==> config.mk <==
export PLATFORM = ihp-sg13g2
export DESIGN_NAME = ahblite_bus_mux
export DESIGN_NICKNAME = d
export VERILOG_FILES = /design/src/rtl/ahblite_bus_mux.sv
export SDC_FILE = /design/constraint.sdc
export NUM_CORES = 1
export LEC_CHECK = 0
export ABC_CLOCK_PERIOD_IN_PS = 1970
export BUFFER_PORTS_ARGS = -buffer_cell sg13g2_buf_2
export CORE_MARGIN = 22
export CORE_UTILIZATION = 46
export DETAILED_ROUTE_END_ITERATION = 7
export GPL_TIMING_DRIVEN = 1
export PLACE_DENSITY = 0.88
export SKIP_LAST_GASP = 1
export SYNTH_ARGS = -nofsm -noshare
export SYNTH_HDL_FRONTEND = slang
export SYNTH_SLANG_ARGS = --single-unit
==> constraint.sdc <==
create_clock -name HCLK -period 1.97 [get_ports HCLK]
set_input_delay 0.4925 -clock HCLK [delete_from_list [all_inputs] [get_ports HCLK]]
set_output_delay 0.4925 -clock HCLK [all_outputs]
set_load 0.05 [all_outputs]
==> src/rtl/ahblite_bus_mux.sv <==
// AHB-Lite address decoder and response multiplexer for one master and NS slaves,
// with a built-in default slave (two-cycle ERROR on unmapped pages) and a stall watchdog.
module ahblite_bus_mux #(
   parameter int                  NS        = 5,
   parameter int                  PW        = 8,
   parameter logic [NS*PW-1:0]    PAGES     = {8'h40, 8'h77, 8'h48, 8'h20, 8'h00},
   parameter int                  TO_CYC    = 255,
   parameter logic [31:0]         DEF_RDATA = 32'hDEADBEEF,
   localparam int                 IW        = (NS > 1) ? $clog2(NS) : 1
) (
   input  logic                   HCLK,
   input  logic                   HRESETn,
   input  logic [31:0]            HADDR,
   input  logic [1:0]             HTRANS,
   output logic                   HREADY,
   output logic                   HRESP,
   output logic [31:0]            HRDATA,
   output logic [NS-1:0]          HSEL,
   input  logic [NS-1:0]          HREADYOUT_S,
   input  logic [NS-1:0]          HRESP_S,
   input  logic [NS*32-1:0]       HRDATA_S,
   output logic                   TIMEOUT,
   output logic [IW-1:0]          TO_IDX
);

   typedef enum logic [2:0] {
      ST_IDLE,
      ST_ERR1,
      ST_ERR2,
      ST_TO1,
      ST_TO2
   } state_t;

   localparam logic [15:0] TO_LAST = 16'(TO_CYC - 1);
   localparam bit          TO_EN   = (TO_CYC != 0);

   state_t          state, state_nxt;
   logic [NS-1:0]   asel;
   logic [15:0]     wd_cnt;
   logic [PW-1:0]   page;
   logic            nomatch;
   logic            active;
   logic            own;
   logic            stall;
   logic            expire;
   logic            sel_rdy;
   logic            sel_resp;
   logic [31:0]     sel_rdata;
   logic            unused_bits;

   function automatic logic [IW-1:0] onehot_idx(input logic [NS-1:0] oh);
      logic [IW-1:0] idx;
      idx = '0;
      for (int i = 0; i < NS; i++) begin
         if (oh[i]) idx = IW'(i);
      end
      return idx;
   endfunction

   assign page        = HADDR[31 -: PW];
   assign active      = HTRANS[1];
   assign unused_bits = ^{HADDR[31-PW:0], HTRANS[0]};

   // Address decode: first matching slot wins so duplicate pages keep HSEL one-hot.
   always_comb begin
      HSEL    = '0;
      nomatch = 1'b1;
      for (int i = 0; i < NS; i++) begin
         if (nomatch && (page == PAGES[i*PW +: PW])) begin
            HSEL[i] = 1'b1;
            nomatch = 1'b0;
         end
      end
   end

   always_comb begin
      sel_rdy   = 1'b1;
      sel_resp  = 1'b0;
      sel_rdata = '0;
      for (int i = 0; i < NS; i++) begin
         if (asel[i]) begin
            sel_rdy   = HREADYOUT_S[i];
            sel_resp  = HRESP_S[i];
            sel_rdata = HRDATA_S[i*32 +: 32];
         end
      end
   end

   assign own    = (state == ST_IDLE) && (|asel);
   assign stall  = own && !sel_rdy;
   assign expire = TO_EN && stall && (wd_cnt == TO_LAST);

   // Response mux: the data-phase slave only owns the bus while the FSM is idle.
   always_comb begin
      HREADY = 1'b1;
      HRESP  = 1'b0;
      HRDATA = DEF_RDATA;
      case (state)
         ST_IDLE: begin
            if (own) begin
               HREADY = sel_rdy;
               HRESP  = sel_resp;
               HRDATA = sel_rdata;
            end
         end
         ST_ERR1, ST_TO1: begin
            HREADY = 1'b0;
            HRESP  = 1'b1;
         end
         ST_ERR2, ST_TO2: begin
            HREADY = 1'b1;
            HRESP  = 1'b1;
         end
         default: ;
      endcase
   end

   always_comb begin
      state_nxt = state;
      case (state)
         ST_IDLE: begin
            if (expire)
               state_nxt = ST_TO1;
            else if (HREADY && active && nomatch)
               state_nxt = ST_ERR1;
         end
         ST_ERR1: state_nxt = ST_ERR2;
         ST_TO1:  state_nxt = ST_TO2;
         ST_ERR2, ST_TO2: begin
            state_nxt = (active && nomatch) ? ST_ERR1 : ST_IDLE;
         end
         default: state_nxt = ST_IDLE;
      endcase
   end

   always_ff @(posedge HCLK or negedge HRESETn) begin
      if (!HRESETn) begin
         state   <= ST_IDLE;
         asel    <= '0;
         wd_cnt  <= '0;
         TIMEOUT <= 1'b0;
         TO_IDX  <= '0;
      end else begin
         state   <= state_nxt;
         TIMEOUT <= expire;
         if (expire) begin
            asel   <= '0;
            TO_IDX <= onehot_idx(asel);
         end else if (HREADY) begin
            asel   <= HSEL & {NS{active}};
         end
         if (HREADY || expire)
            wd_cnt <= '0;
         else if (stall)
            wd_cnt <= wd_cnt + 16'd1;
      end
   end

endmodule

; ---- Word-level counts from Yosys, hierarchy flattened
; Index checks and enable logic that the tools add are counted.
[totals]
reg_bits = 28
out_inout_bits = 43
word_cells = 80
[op_classes]
addsub = 1
n_eq_ne = 10
mux = 43
n_bitwise = 1
reduce_logical = 20
[op_table]
columns = cell, count
row1 = 32-bit two-way mux, 7
row2 = 16-bit two-way mux, 2
row3 = 8-bit by 7-bit equality test with 1-bit output (second input constant), 3
row4 = 1-bit two-way mux, 24
row5 = 16-bit by 1-bit adder with 16-bit output (second input constant), 1
row6 = 16-bit by 8-bit equality test with 1-bit output (second input constant), 1
row7 = 3-bit two-way mux, 5
row8 = 3-bit one-hot mux with 4 select lines, 1
row9 = 1-bit logical AND, 10
row10 = 5-bit two-way mux, 2
row11 = 8-bit by 6-bit equality test with 1-bit output (second input constant), 1
row12 = 8-bit zero test, 1
row13 = 3-bit by 2-bit equality test with 1-bit output (second input constant), 2
row14 = 5-bit bitwise AND, 1
row15 = 5-bit OR reduction, 1
row16 = 1-bit one-hot mux with 2 select lines, 2
row17 = 2-bit nonzero test, 2
row18 = 2-bit OR reduction, 2
row19 = 4-bit OR reduction, 1
row20 = 3-bit by 1-bit equality test with 1-bit output (second input constant), 1
row21 = 3-bit equality test (second input constant), 1
row22 = 3-bit zero test, 1
row23 = 3-bit by 2-bit inequality test with 1-bit output (second input constant), 1
row24 = 1-bit zero test, 1
row25 = 1-bit logical OR, 1

; ---- Logic depth before layout (Yosys ltp)
; Gate-level depths: netlist of the first run.
[depth]
ltp_word = 14
depth_mapped = 10

; ---- Worst setup path before layout of the first run
; OpenSTA, ideal clock, no wires.
[synth_path]
kind = input-to-output
start = in HADDR[24]
end = out HSEL[4]
t_arrival_ns = 1.417
path_slack_ns = 0.060
cell_stages = 3
path_buffers = 0
cell_sequence = or2_1 or4_1 nor4_1
[synth_via]
elab_chain_cells = 10
[synth_rtl]
columns = element, line
row1 = from (decl), 13  ; input logic [31:0] HADDR,
row2 = 8-bit zero test, 69  ; if (nomatch && (page == PAGES[i*PW +: PW])) begin
row3 = 1-bit two-way mux, 69
row4 = 1-bit logical AND, 69
row5 = 1-bit two-way mux, 69
row6 = 1-bit logical AND, 69
row7 = 1-bit two-way mux, 69
row8 = 1-bit logical AND, 69
row9 = 1-bit two-way mux, 69
row10 = 1-bit logical AND *, 69
row11 = 1-bit two-way mux *, 69
row12 = to (decl), 18  ; output logic [NS-1:0] HSEL,
; Mark *: on every way between the ends. The rest lies on a longest branch, timed or not.

; ---- Final worst setup path of the first run
[layout_path]
start = reg asel[2]
end = out HREADY
[layout_via]
elab_chain_cells = 5
[layout_rtl]
columns = element, line
row1 = from (decl), 38  ; logic [NS-1:0] asel;
row2 = from (signal assigned), 150  ; asel <= HSEL & {NS{active}};
row3 = 1-bit two-way mux (3 in series), 81  ; if (asel[i]) begin
row4 = 1-bit two-way mux *, 100  ; if (own) begin
row5 = 1-bit one-hot mux with 2 select lines *, 98  ; case (state)
row6 = to (decl), 15  ; output logic HREADY,
; Marked as above.

==> results.md, run 1 <==
- Of the total power, the share spent switching nets is 0.1700.
- The count of max-cap constraint violations is 0.
- The internal power is ~990 uW.
- In this run the power density over the cells is between 150 and 200 mW/mm^2.
- The switching power is 202.4 uW.
- The die outline area is around 0.022 sq mm.
- The total standard cell area after synthesis is around 0.0050 sq mm.
- The nature of the critical path startpoint is a register.
- The delay of the slowest cell on the worst path is about 240 ps.
- The final routed DRC violation total is 0.
- The share of the Yosys chip area taken by registers is 0.2746.
- The required time of the critical path is between 1000 and 1500 ps.
- The overall track demand over capacity in global routing is 0.1118.
- After global routing the overflow that remains totals 0.
- The number of antenna violations at the first check in global routing is 0.
- The via total after detailed routing is 4060.
- The number of vias per cell is 6.208.
- The first global-routing pass estimated between 20000 and 30000 um of wire.
- The worst setup path startpoint is asel[2].
- Across the routed clock network, the largest skew measured is ~5.4 ps.
- The number of pins exceeding their max-slew limit in the final report is 0.
- The number of buffers inserted for hold repair after clock tree synthesis is 0.
- The number of placed instances, taps included, is 644.
- Traced cell by cell, the critical path runs through buf_2 -> nand2b_1 -> o21ai_1 -> a221oi_1 -> nor2_2 -> nor2_1 -> buf_4.
- For this run, the leading register cell type out of synthesis is sg13g2_dfrbpq_1.
- The portion of the clock cycle consumed by the worst path in the final layout is 0.9480.
- The share of final-layout standard cells stronger than drive strength 1 is 0.3838.
- Among all cell types in the netlist, the one instantiated most often is sg13g2_o21ai_1.
- In this run the worst hold path is classified as reg -> reg.
- The die extent in x is ~150 um.
- Hold is met by approximately 320 ps.
- In this run the tightest slew margin relative to its limit is 0.8377.
- The maximum number of pins on one net before global-route repair is 9.
- The number of warnings reported in the yosys synthesis log is 1.
- The final hold violation count is 0.
- For this run, the top clock speed supported by timing is ~540 MHz.
- The finished layout holds approximately 650 standard cells, fillers aside.
- The number of max-fanout violations in the final report came to 0.
- The net total in the final layout is 862.
- The number of top-level design ports is roughly 250.
- The share of synthesized area in the top cell type comes to 0.2746.
- The multi-input combinational cells in the finished layout cover a total of approximately 0.0032 sq mm.
- The final count of negative-setup-slack endpoints is 0.
- For the worst flop-to-flop path, the logic depth is 10.
- The core region is between 0.01 and 0.015 sq mm.
- The sink count of the clock tree is 28.
- The layout has 576 filler cells.
- The slew at the pin closest to its max-slew limit is a little over 400 ps.
- The number of well-tap cells placed is 0.
- The violation count after the first detailed-routing iteration is roughly 350.
- After clock tree synthesis, the clock-pin slew on the worst setup and hold paths is about 50 ps.
- The residual antenna-violating net count after detailed routing is 0.
- Setup repair after global routing could not meet its margin everywhere.
- Wires add up to between 15000 and 20000 um.
- The worst path needs 1868 ps of the cycle, external delays included.
- Each instance of the synthesized netlist takes up on average roughly 12 sq um.
- The startpoint of the worst-slack reg-to-reg timing path is asel[2].
- The run finished with clean final reports.
- The worst register-to-register path ends at wd_cnt[7].
- The total CTS buffers is 5.
- The number of buffers on the longest clock path is 2.
- VDD sags by at most 0.003194 V.
- The gate count after technology mapping is 408.
- The cell taking the most area after synthesis is sg13g2_dfrbpq_1.
- Measured along the y axis, the die boundary spans between 100 and 150 um.
- The largest fanout on the critical path is 7.
- The number of rows created at floorplan is 27.
- The repair_antennas step left the layout with diodes totalling 0.
- Ranked by total cell area, the synthesized netlist is headed by sg13g2_dfrbpq_1 (27%), sg13g2_o21ai_1 (14%), sg13g2_a22oi_1 (11%).
- The via count of the first global-routing pass came to about 3700.
- The tree is rooted in a sg13g2_buf_4.
- Of the total power, combinational logic draws 0.174.
- After legalization and detailed placement, the total HPWL measured 17040 um.
- Registers take approximately 0.0014 sq mm.
- The setup slack of the most critical reg-to-reg path is around 330 ps.
- The worst hold path begins at asel[0].
- Counting instances, the worst hold path has a depth of 2.
- The arrival time of data at the critical path endpoint is approximately 1400 ps.
- The slowest stage cell on the critical path is sg13g2_dfrbpq_1.
- The clock network fraction of design power is 0.172.
- For this run, the detailed router's first-pass iteration total came to 5.
- The completed layout was analyzed and its total power is between 1000 and 1500 uW.
- TritonCTS built the clock tree.
- The growth of design area from synthesis to finish is 44.04%.
- Summed over all cells, the static leakage comes to between 0.2 and 0.3 uW.
- The number of different library cells used by synthesis comes to 33.
- After synthesis, the most frequently instantiated cells are sg13g2_o21ai_1 (79), sg13g2_a22oi_1 (52), sg13g2_nand2b_1 (38).
- Synthesis produced a netlist with a net count of 614.
- The average wire per cell in the routed design is about 30 um.
- The clock insertion delay at the later pin of the skew report is 200 ps.
- After synthesis the netlist holds a flip-flop and latch count of 28.
- Of the total power, registers draw 0.653.
- The last element of the critical path is HREADY.
- The count of buffers added on input and output ports is around 220.
- The classification of the worst setup path is reg -> out.
- The worst setup path is captured at an output pin.
- The global placement routability congestion is ~0.68.
- The initial utilization of the core area, before any placement, comes to 0.4722.
- In this run the number of H-tree levels came out at 2.
-- layer usage --
metal,wire length (um),track usage,vias up
Metal1,-,-,1983
Metal5,16,0,-
Metal4,1270,0.001065,4
Metal3,8662,0.1723,207
Metal2,9425,0.2885,1866
-- flip-flops by register name, summed over array words and instances (netlist names) --
| signal | count |
|---|---|
| TO_IDX | 3 |
| asel | 5 |
| wd_cnt | 16 |
| TIMEOUT | 1 |
| state | 3 |
-- metrics by stage --
| step | util | setup WS (ps) | TNS, ps | area (sq um) |
|---|---|---|---|---|
| 3_3_place_gp | 0.6665 | 199.8 | 0 | 7053 |
| 4_1_cts | 0.6734 | 8.482 | 0 | 7125 |
| 5_1_grt | 0.6802 | -5.313 | -8.953 | 7198 |
| 2_1_floorplan | - | 60.12 | 0 | 4997 |
| 6_report | 0.6802 | 102.5 | 0 | 7198 |
| 3_5_place_dp | 0.6665 | 186.1 | 0 | 7053 |
-- final cells by class --
cell class | instances | share of cell area
Multi-Input combinational cell | 328 | 0.4432
Timing Repair Buffer | 278 | 0.3448
Sequential cell | 28 | 0.1906
Inverter | 15 | 0.01134
Clock buffer | 5 | 0.01008
-- cells in the final DEF (no fill, tap or decap), types with 15 or more instances in the layout --
cell type        instances
sg13g2_inv_1            15
sg13g2_nor2_1           28
sg13g2_a22oi_1          52
sg13g2_dfrbpq_1         28
sg13g2_buf_1            41
sg13g2_nand2b_1         38
sg13g2_a21oi_1          15
sg13g2_buf_2           234
sg13g2_o21ai_1          79
sg13g2_nand2_1          33
-- how the worst min path moves through the flow --
stage | endpoint | slack (ps)
after detailed placement | asel[0] | 300
after CTS | asel[0] | 310
after global placement | asel[0] | 300
after floorplan | asel[0] | 280
final | asel[0] | 320
after global routing | TO_IDX[2] | 350
-- kinds of logic after synthesis --
logic type | count (synthesis) | share of synthesized area
and+or+nand+nor | 158 | 0.2801
muxes | 4 | 0.01453
AOI/OAI and AO/OA | 156 | 0.3127
buffers and inverters | 52 | 0.08900
DFF | 28 | 0.2746
xor gates and xnor gates | 10 | 0.02906
-- worst max-delay path: cells and delay by family (launching register included) --
family	cells	cell delay (ps)
flip-flops	1	240
AND/OR/NAND/NOR	3	340
buffers and inverters	2	310
AO/OA/AOI/OAI	2	290
-- power by group through the flow --
stage / clock network, uW / logic (uW) / registers (uW)
final: 205 / 208 / 778
after CTS: 210 / 204 / 778
after floorplan: 0 / 61.1 / 787
after global routing: 228 / 219 / 777
after detailed placement: 0 / 203 / 789
after global placement: 0 / 196 / 788
-- timing repair --
item                                    4_1_cts  5_1_grt
setup buffers                                 0        5
endpoints found under the setup margin        0       25
gates resized for setup                       0       15
Power figures use the tool's default switching activity.
==> run 2: changes to the inputs <==
--- a/config.mk
+++ b/config.mk
@@ -7,11 +7,13 @@
 export LEC_CHECK = 0
 export ABC_CLOCK_PERIOD_IN_PS = 1970
 export BUFFER_PORTS_ARGS = -buffer_cell sg13g2_buf_2
+export CELL_PAD_IN_SITES_DETAIL_PLACEMENT = 1
+export CELL_PAD_IN_SITES_GLOBAL_PLACEMENT = 2
 export CORE_MARGIN = 22
-export CORE_UTILIZATION = 46
+export CORE_UTILIZATION = 24
 export DETAILED_ROUTE_END_ITERATION = 7
 export GPL_TIMING_DRIVEN = 1
-export PLACE_DENSITY = 0.88
+export PLACE_DENSITY = 0.89
 export SKIP_LAST_GASP = 1
 export SYNTH_ARGS = -nofsm -noshare
 export SYNTH_HDL_FRONTEND = slang
==> run 2 against run 1 <==
- wire length is 10% higher
- highest routed layer is now Metal4
- combinational power about the same
- register-to-register slack gained 50 ps
- sequential cell count did not move
- first-iteration DRC count shrank 42%
- hold slack improved by 2.6 ps
- non-clock buffer count up 1
- clock power increased by 56%
==> results.md, run 2 (same netlist as run 1, synthesis figures left out) <==
- Summing over every cut layer, the via total after detailed routing is roughly 3800.
- The number of top-level design ports is 249.
- After detailed placement, the design holds a cell count of ~650.
- The run finished with clean final reports.
- The footprint of the flip-flops and latches is 0.001372 sq mm.
- The post-layout instance count excluding filler cells is around 660.
- The area growth from synthesis to layout is 44.66%.
- The share of total power dissipated in sequential elements is 0.597.
- The number of buffers inserted for hold repair after clock tree synthesis is 0.
- The finished cells cover 0.007229 sq mm.
- The via count of the first global-routing pass is roughly 4000.
- The floorplan step defined a core boundary enclosing a little over 0.02 sq mm.
- During tapcell insertion the tool placed 0 well taps.
- The maximum level of the CTS H-tree is 2.
- The residual antenna-violating net count after detailed routing is 0.
- Setup repair after global routing left no endpoint under its margin.
- Wires add up to 21410 um.
- The quantity of I/O buffers inserted on ports is approximately 220.
- The classification of the worst setup path is reg -> out.
- The combinational fraction of design power is 0.160.
- The later pin in the worst-skew pair is clocked with a latency of 150 ps.
- Of the total power, the share spent switching nets is 0.1708.
- wd_cnt holds more flip-flops than any other register.
- The filler cells instantiated in the layout total between 1500 and 2000.
- The slew at the pin closest to its max-slew limit is about 400 ps.
- Clock-pin slew was measured on the worst setup and hold paths at approximately 30 ps.
- The maximum clock skew at final layout is 4.277 ps.
- The global-route wire length before repair is approximately 31000 um.
- The die boundary height is approximately 190 um.
- The count of TritonRoute iterations in the first routing pass is 4.
- The total power after layout is ~1300 uW.
- The number of max-fanout violations in the final report was 0.
- The commonest non-fill, non-tap cell in the layout is sg13g2_buf_2.
- Max-cap violations in this run came to 0.
- The number of pins exceeding their max-slew limit in the final report came to 0.
- Derived from the worst setup path, the maximum achievable clock frequency is approximately 550 MHz.
- For this run, the post-layout net count is 863.
- In the finished design, the share of the clock period the worst path needs comes to 0.9311.
- In the layout the commonest cells are sg13g2_buf_2 (234), sg13g2_o21ai_1 (79), sg13g2_a22oi_1 (52).
- The worst hold path belongs to the class reg -> reg.
- In the final layout, the registers with the most flip-flops are wd_cnt: 16 flops, asel: 5 flops.
- In this run the power spent charging and discharging nets is 223.7 uW.
- Of all nets on the critical path, the largest fanout is 7.
- The repair_antennas step left the layout with diodes totalling 0.
- For hold timing, the worst endpoint is TO_IDX[1].
- STA classifies the critical path endpoint as an output pin.
- TritonCTS created 5 clock buffers.
- Detailed placement finished with a half-perimeter wire length of approximately 19000 um.
- The starting utilization of the core area is 0.2481.
- STA puts the critical path data required time at between 1000 and 1500 ps.
- The register with the most flip-flops in the layout has 16 of them.
- The slowest stage cell on the critical path is sg13g2_dfrbpq_1.
- The signal on the critical path passes through buf_1 -> buf_1 -> a22oi_1 -> o21ai_1 -> o21ai_1 -> nand2_1 -> buf_2.
- In the global route stage, overall resource usage came out at 0.07731.
- The startpoint of the worst-slack reg-to-reg timing path is asel[0].
- The worst reg2reg path endpoint is wd_cnt[7].
- The worst path in the final design needs a cycle of about 1800 ps, including I/O delays and setup.
- The final routed DRC violation total is 0.
- The remaining max-slew budget at the tightest pin is 0.8408.
- Entering global routing, the biggest net connects 9 pins.
- Dividing the detail-routed via count by the number of cells gives 5.855.
- CTS saw 28 sinks.
- The number of buffers on the longest clock path is 2.
- In this run the static leakage power is roughly 0.77 uW.
- The launch instance of the worst min-delay path is TO_IDX[1].
- The number of rows created at floorplan is 37.
- The delay of the slowest cell on the worst path is ~270 ps.
- The worst register-to-register path has a depth of 9.
- In the final layout, the share of cells above drive strength 1 is 0.3802.
- The placed cell area is between 0.007 and 0.008 sq mm.
- The TritonCTS clock tree is done.
- The average wire per cell in the routed design is about 33 um.
- Across all register-to-register paths, the minimum setup slack is 380 ps.
- The worst-case IR drop observed on VDD is roughly 0.0018 V.
- The global placement routability congestion is roughly 0.66.
- The final hold violation count is 0.
- The power per cell area is between 150 and 200 mW/mm^2.
- From left edge to right edge, the die measures ~190 um.
- Setup violations remaining at the end of the flow were counted as 0.
- The die outline area is around 0.035 sq mm.
- Cell internal power was estimated by the tool at roughly 1100 uW.
- In the final layout, the multi-input gates occupy roughly 0.0032 sq mm.
- The detailed router finished its first iteration with 200 violations.
- The share of total power dissipated in the clock network is 0.244.
- The cell at the root of the clock tree is sg13g2_buf_8.
- The number of antenna violations at the first check in global routing is 0.
- For the worst setup path, the data arrival time is 1340 ps.
- The worst hold path depth is 1.
- Summed over all layers, the global routing overflow is 0.
- STA classifies the critical path startpoint as a register.
==> run 2: cell types whose count changed in the layout (fill, tap and decap cells not counted), sizes merged <==
cell  change
buf       +1
==> run 2: power groups by stage <==
stage	Clock, uW	Sequential (uW)	Combinational [uW]
floorplan	0	787	61.1
global placement	0	788	201
detailed placement	0	789	208
CTS	328	781	209
global route	344	782	225
finish	319	781	209
==> run 2: metal layers <==
layer   wire length (um)  GRT usage
Metal4               175          0
Metal5                 0          0
Metal2             11910     0.1982
Metal3              9314     0.1200
==> run 2: layout make-up <==
class | count | share of cell area
clock buffers | 5 | 0.01632
inverters | 15 | 0.01130
multi-input cells | 328 | 0.4405
flip-flops and latches | 28 | 0.1898
repair buffers | 279 | 0.3421
==> run 2: worst max path at each step <==
| stage | start | end | slack [ps] | cells past startpoint |
|---|---|---|---|---|
| after floorplan | HADDR[24] | HSEL[4] | 60 | 3 |
| after global placement | HADDR[24] | HSEL[1] | 160 | 6 |
| after detailed placement | HADDR[24] | HSEL[1] | 150 | 6 |
| after CTS | asel[2] | HRDATA[7] | -8 | 8 |
| after global routing | asel[4] | HRDATA[13] | 10 | 7 |
| final | asel[2] | HRDATA[3] | 140 | 7 |
==> run 2: per-stage QoR <==
stage	setup WS, ps	utilization	hold WS, ps	TNS (ps)
after floorplan	60.12	-	278.9	0
after global placement	157.0	0.3494	304.9	0
after detailed placement	149.3	0.3494	312.2	0
after CTS	-7.705	0.3555	323.8	-7.705
after global routing	14.34	0.3589	338.7	0
final	135.7	0.3589	318.7	0
==> run 2: worst max-delay path, delay by kind of cell, from the launching register on <==
family	cells	cell delay (ps)
buf+inv	3	500
compound gates	3	370
flops	1	270
simple gates	1	50
==> run 2: repair_timing <==
| item | CTS | global route |
|---|---|---|
| gates resized for setup | 2 | 7 |
| endpoints found under the setup margin | 3 | 18 |
| setup buffers | 0 | 5 |
| pin swaps | 0 | 2 |
| hold endpoints to repair | 0 | 0 |
==> run 3: changes to the inputs <==
--- a/config.mk
+++ b/config.mk
@@ -5,7 +5,6 @@
 export SDC_FILE = /design/constraint.sdc
 export NUM_CORES = 1
 export LEC_CHECK = 0
-export ABC_CLOCK_PERIOD_IN_PS = 1970
 export BUFFER_PORTS_ARGS = -buffer_cell sg13g2_buf_2
 export CELL_PAD_IN_SITES_DETAIL_PLACEMENT = 1
 export CELL_PAD_IN_SITES_GLOBAL_PLACEMENT = 2
@@ -13,7 +12,7 @@
 export CORE_UTILIZATION = 24
 export DETAILED_ROUTE_END_ITERATION = 7
 export GPL_TIMING_DRIVEN = 1
-export PLACE_DENSITY = 0.89
+export PLACE_DENSITY_LB_ADDON = 0.1
 export SKIP_LAST_GASP = 1
 export SYNTH_ARGS = -nofsm -noshare
 export SYNTH_HDL_FRONTEND = slang
==> run 3 against run 2 <==
- clock power increased by 2%
- hold slack got worse by 1.3 ps
- via count decreased by 0.78%
- combinational power about the same
- global-route usage increased by 0.082 points
- wire length increased by 0.68%
- die area unchanged
- critical path depth increased by 1
- sequential share of layout area increased by 0.077 points
- core utilization decreased by 0.14 points
- cell area decreased by 0.40%
==> results.md, run 3 (same netlist as run 1, synthesis figures left out) <==
- The required time of the critical path is 1480 ps.
- At the pin with the least slew margin, the transition time is approximately 430 ps.
- The run finished with clean final reports.
- By startpoint and endpoint, the worst setup path is classified as reg -> out.
- The average wire per cell in the routed design is about 33 um.
- The final wirelength is around 22000 um.
- The largest fanout on the critical path is 8.
- The fmax is between 500 and 600 MHz.
- The sink count of the clock tree is 28.
- Of the total power, the share spent switching nets is 0.1725.
- The first routing iteration left 104 violations.
- During I/O placement, the number of pins put on the boundary was 249.
- The post-layout instance count excluding filler cells is roughly 650.
- The number of placed instances, taps included is 647.
- Leaving out fill and tap cells, the most frequent cell in the layout is sg13g2_buf_2.
- The clock period could shrink to around 1900 ps.
- The flow inserted 0 tap cells.
- The total power after layout is ~1300 uW.
- STA puts the critical path data arrival time at 1360 ps.
- The final routed DRC violation total is 0.
- The final hold violation count came to 0.
- The fraction of the core area covered by cells at the end of the flow is 0.3575.
- The tool flagged a number of max-cap violations equal to 0.
- The detailed-placement wirelength estimate is between 15000 and 20000 um.
- In this run the core area contains 37 standard-cell rows.
- The power per cell area is roughly 180 mW/mm^2.
- Global routing finished with a remaining overflow of 0.
- The die boundary height is approximately 190 um.
- At the end of the flow, the number of nets in the layout was 860.
- The cell at the root of the clock tree is sg13g2_buf_8.
- The via count of the first global-routing pass is around 4000.
- The die extent in x is 188.3 um.
- 0 antenna diodes ended up in the layout.
- The number of max-fanout violations in the final report is 0.
- The growth of design area from synthesis to finish is 44.08%.
- The final setup slack of the worst path is between 100 and 150 ps.
- Setup violations remaining at the end of the flow were counted as 0.
- Internal power comes to approximately 1100 uW.
- The largest registers in the layout are wd_cnt: 16 flops, asel: 5 flops.
- Clock-pin slew was measured on the worst setup and hold paths at roughly 30 ps.
- For this design the static power due to leakage is ~0.77 uW.
- Timing analysis after detailed placement gives a worst setup slack of 146.3 ps.
- The core region is around 0.020 sq mm.
- The aggregate negative setup slack is 0 ps.
- More flip-flops sit in one register than any other, and that register is wd_cnt.
- The number of pins exceeding their max-slew limit in the final report was 0.
- Of the total power, combinational logic draws 0.157.
- The largest single stage delay on the critical path is about 240 ps.
- Setup repair after global routing could not meet its margin everywhere.
- Headroom to the max-slew limit came out at 0.8292.
- Counting the buffers created by CTS gives 5.
- The worst min-delay path class is reg -> reg.
- The residual antenna-violating net count after detailed routing is 0.
- The global-route wire length before repair is approximately 31000 um.
- The starting utilization of the core area is 0.2481.
- The die outline area is ~0.035 sq mm.
- TritonCTS built the clock tree.
- The clock passes through at most 2 buffers.
- After clock tree synthesis, the flow added hold-fix buffers numbering 0.
- The startpoint identified for the worst hold timing path is asel[0].
- The gate family responsible for the most delay along the worst path is buffers and inverters.
- The flip-flop count of the largest register, all copies and words added is 16.
- The maximum number of pins on one net before global-route repair is 9.
- Tracing the worst setup path back leads to its startpoint at asel[1].
- The worst setup path is captured at an output pin.
- The H-tree was split into 2 levels.
- The congestion estimate from routability-driven global placement came to approximately 0.6.
- The portion of the clock cycle consumed by the worst path in the final layout is 0.9410.
- Detailed routing inserted a total of 3805 vias.
- For the final database, setup skew stands at about 3.1 ps.
- The share of total power dissipated in the clock network is 0.247.
- The slowest stage cell on the critical path is sg13g2_dfrbpq_1.
- The worst setup path is launched from a register.
- The switching power is ~230 uW.
- VDD sags by at most 0.004471 V.
- The number of vias per cell is approximately 5.8.
- The sequential power share is 0.596.
- The number of antenna violations at the first check in global routing is 0.
- The startpoint identified for the worst register-to-register timing path is asel[3].
- Across every metal layer, demand over resource in global routing totals 0.07813.
- Buffers placed on the I/O ports in this run total 223.
- The clock insertion delay at the later pin of the skew report is 150 ps.
- The share of final-layout standard cells stronger than drive strength 1 is 0.3758.
- The first detailed-routing pass ran for 4 iterations.
- Together, buffers and inverters on the worst path number 3.
- Walking the worst path, the cells encountered are nor2b_2 -> buf_2 -> buf_4 -> a22oi_1 -> o21ai_1 -> o21ai_1 -> nand2_1 -> buf_2.
- In the layout the commonest cells are sg13g2_buf_2 (229), sg13g2_o21ai_1 (79), sg13g2_a22oi_1 (52).
## run 3: cell types whose count changed in the layout (fill, tap and decap cells not counted)
cell / delta
sg13g2_buf_1: +2
sg13g2_buf_2: -5
sg13g2_or2_1: -1
sg13g2_or2_2: +1
## run 3: worst paths after layout
kind                             end  cells after the start  slack [ps]
max in group asynchronous    asel[2]                      3         950
min in group asynchronous  wd_cnt[4]                      1         560
min                          asel[0]                      2         320
max reg2reg                wd_cnt[7]                      9         350
min reg2reg                  asel[0]                      2         320
max                        HRDATA[0]                      8         120
## run 3: timing repair
item / in CTS / in global routing
endpoints found under the setup margin: 0 / 18
gates resized for setup: 0 / 5
setup buffers: 0 / 0
## run 3: area by class of cell
cell class	instances	area, sq um
clock buffers	5	117.9
fillers	1612	12940
inverters	15	81.65
multi-input cells	328	3186
flip-flops and latches	28	1372
repair buffers	276	2442
## run 3: worst min-delay path: stages (launching register included)
cell and delay [ps]:
sg13g2_dfrbpq_1 190, sg13g2_o21ai_1 50, sg13g2_o21ai_1 40
## run 3: power by group through the flow
stage	clock network [uW]	logic [uW]	registers (uW)
floorplan	0	61.1	787
global placement	0	201	789
detailed placement	0	206	789
CTS	330	207	781
global route	353	222	782
finish	325	206	781
## run 3: stage by stage
stage | cell area (sq um) | hold slack (ps)
after floorplan | 4997 | 278.9
after global placement | 7071 | 308.1
after detailed placement | 7071 | 310.9
after CTS | 7189 | 320.1
after global routing | 7200 | 330.8
final | 7200 | 317.4
## run 3: layer usage
| metal | vias up | track usage | wire, um |
|---|---|---|---|
| Metal2 | 1778 | 0.2004 | 11930 |
| Metal1 | 1987 | - | - |
| Metal4 | 0 | 0.0005006 | 344 |
| Metal3 | 40 | 0.1208 | 9272 |
| Metal5 | - | 0 | 0 |
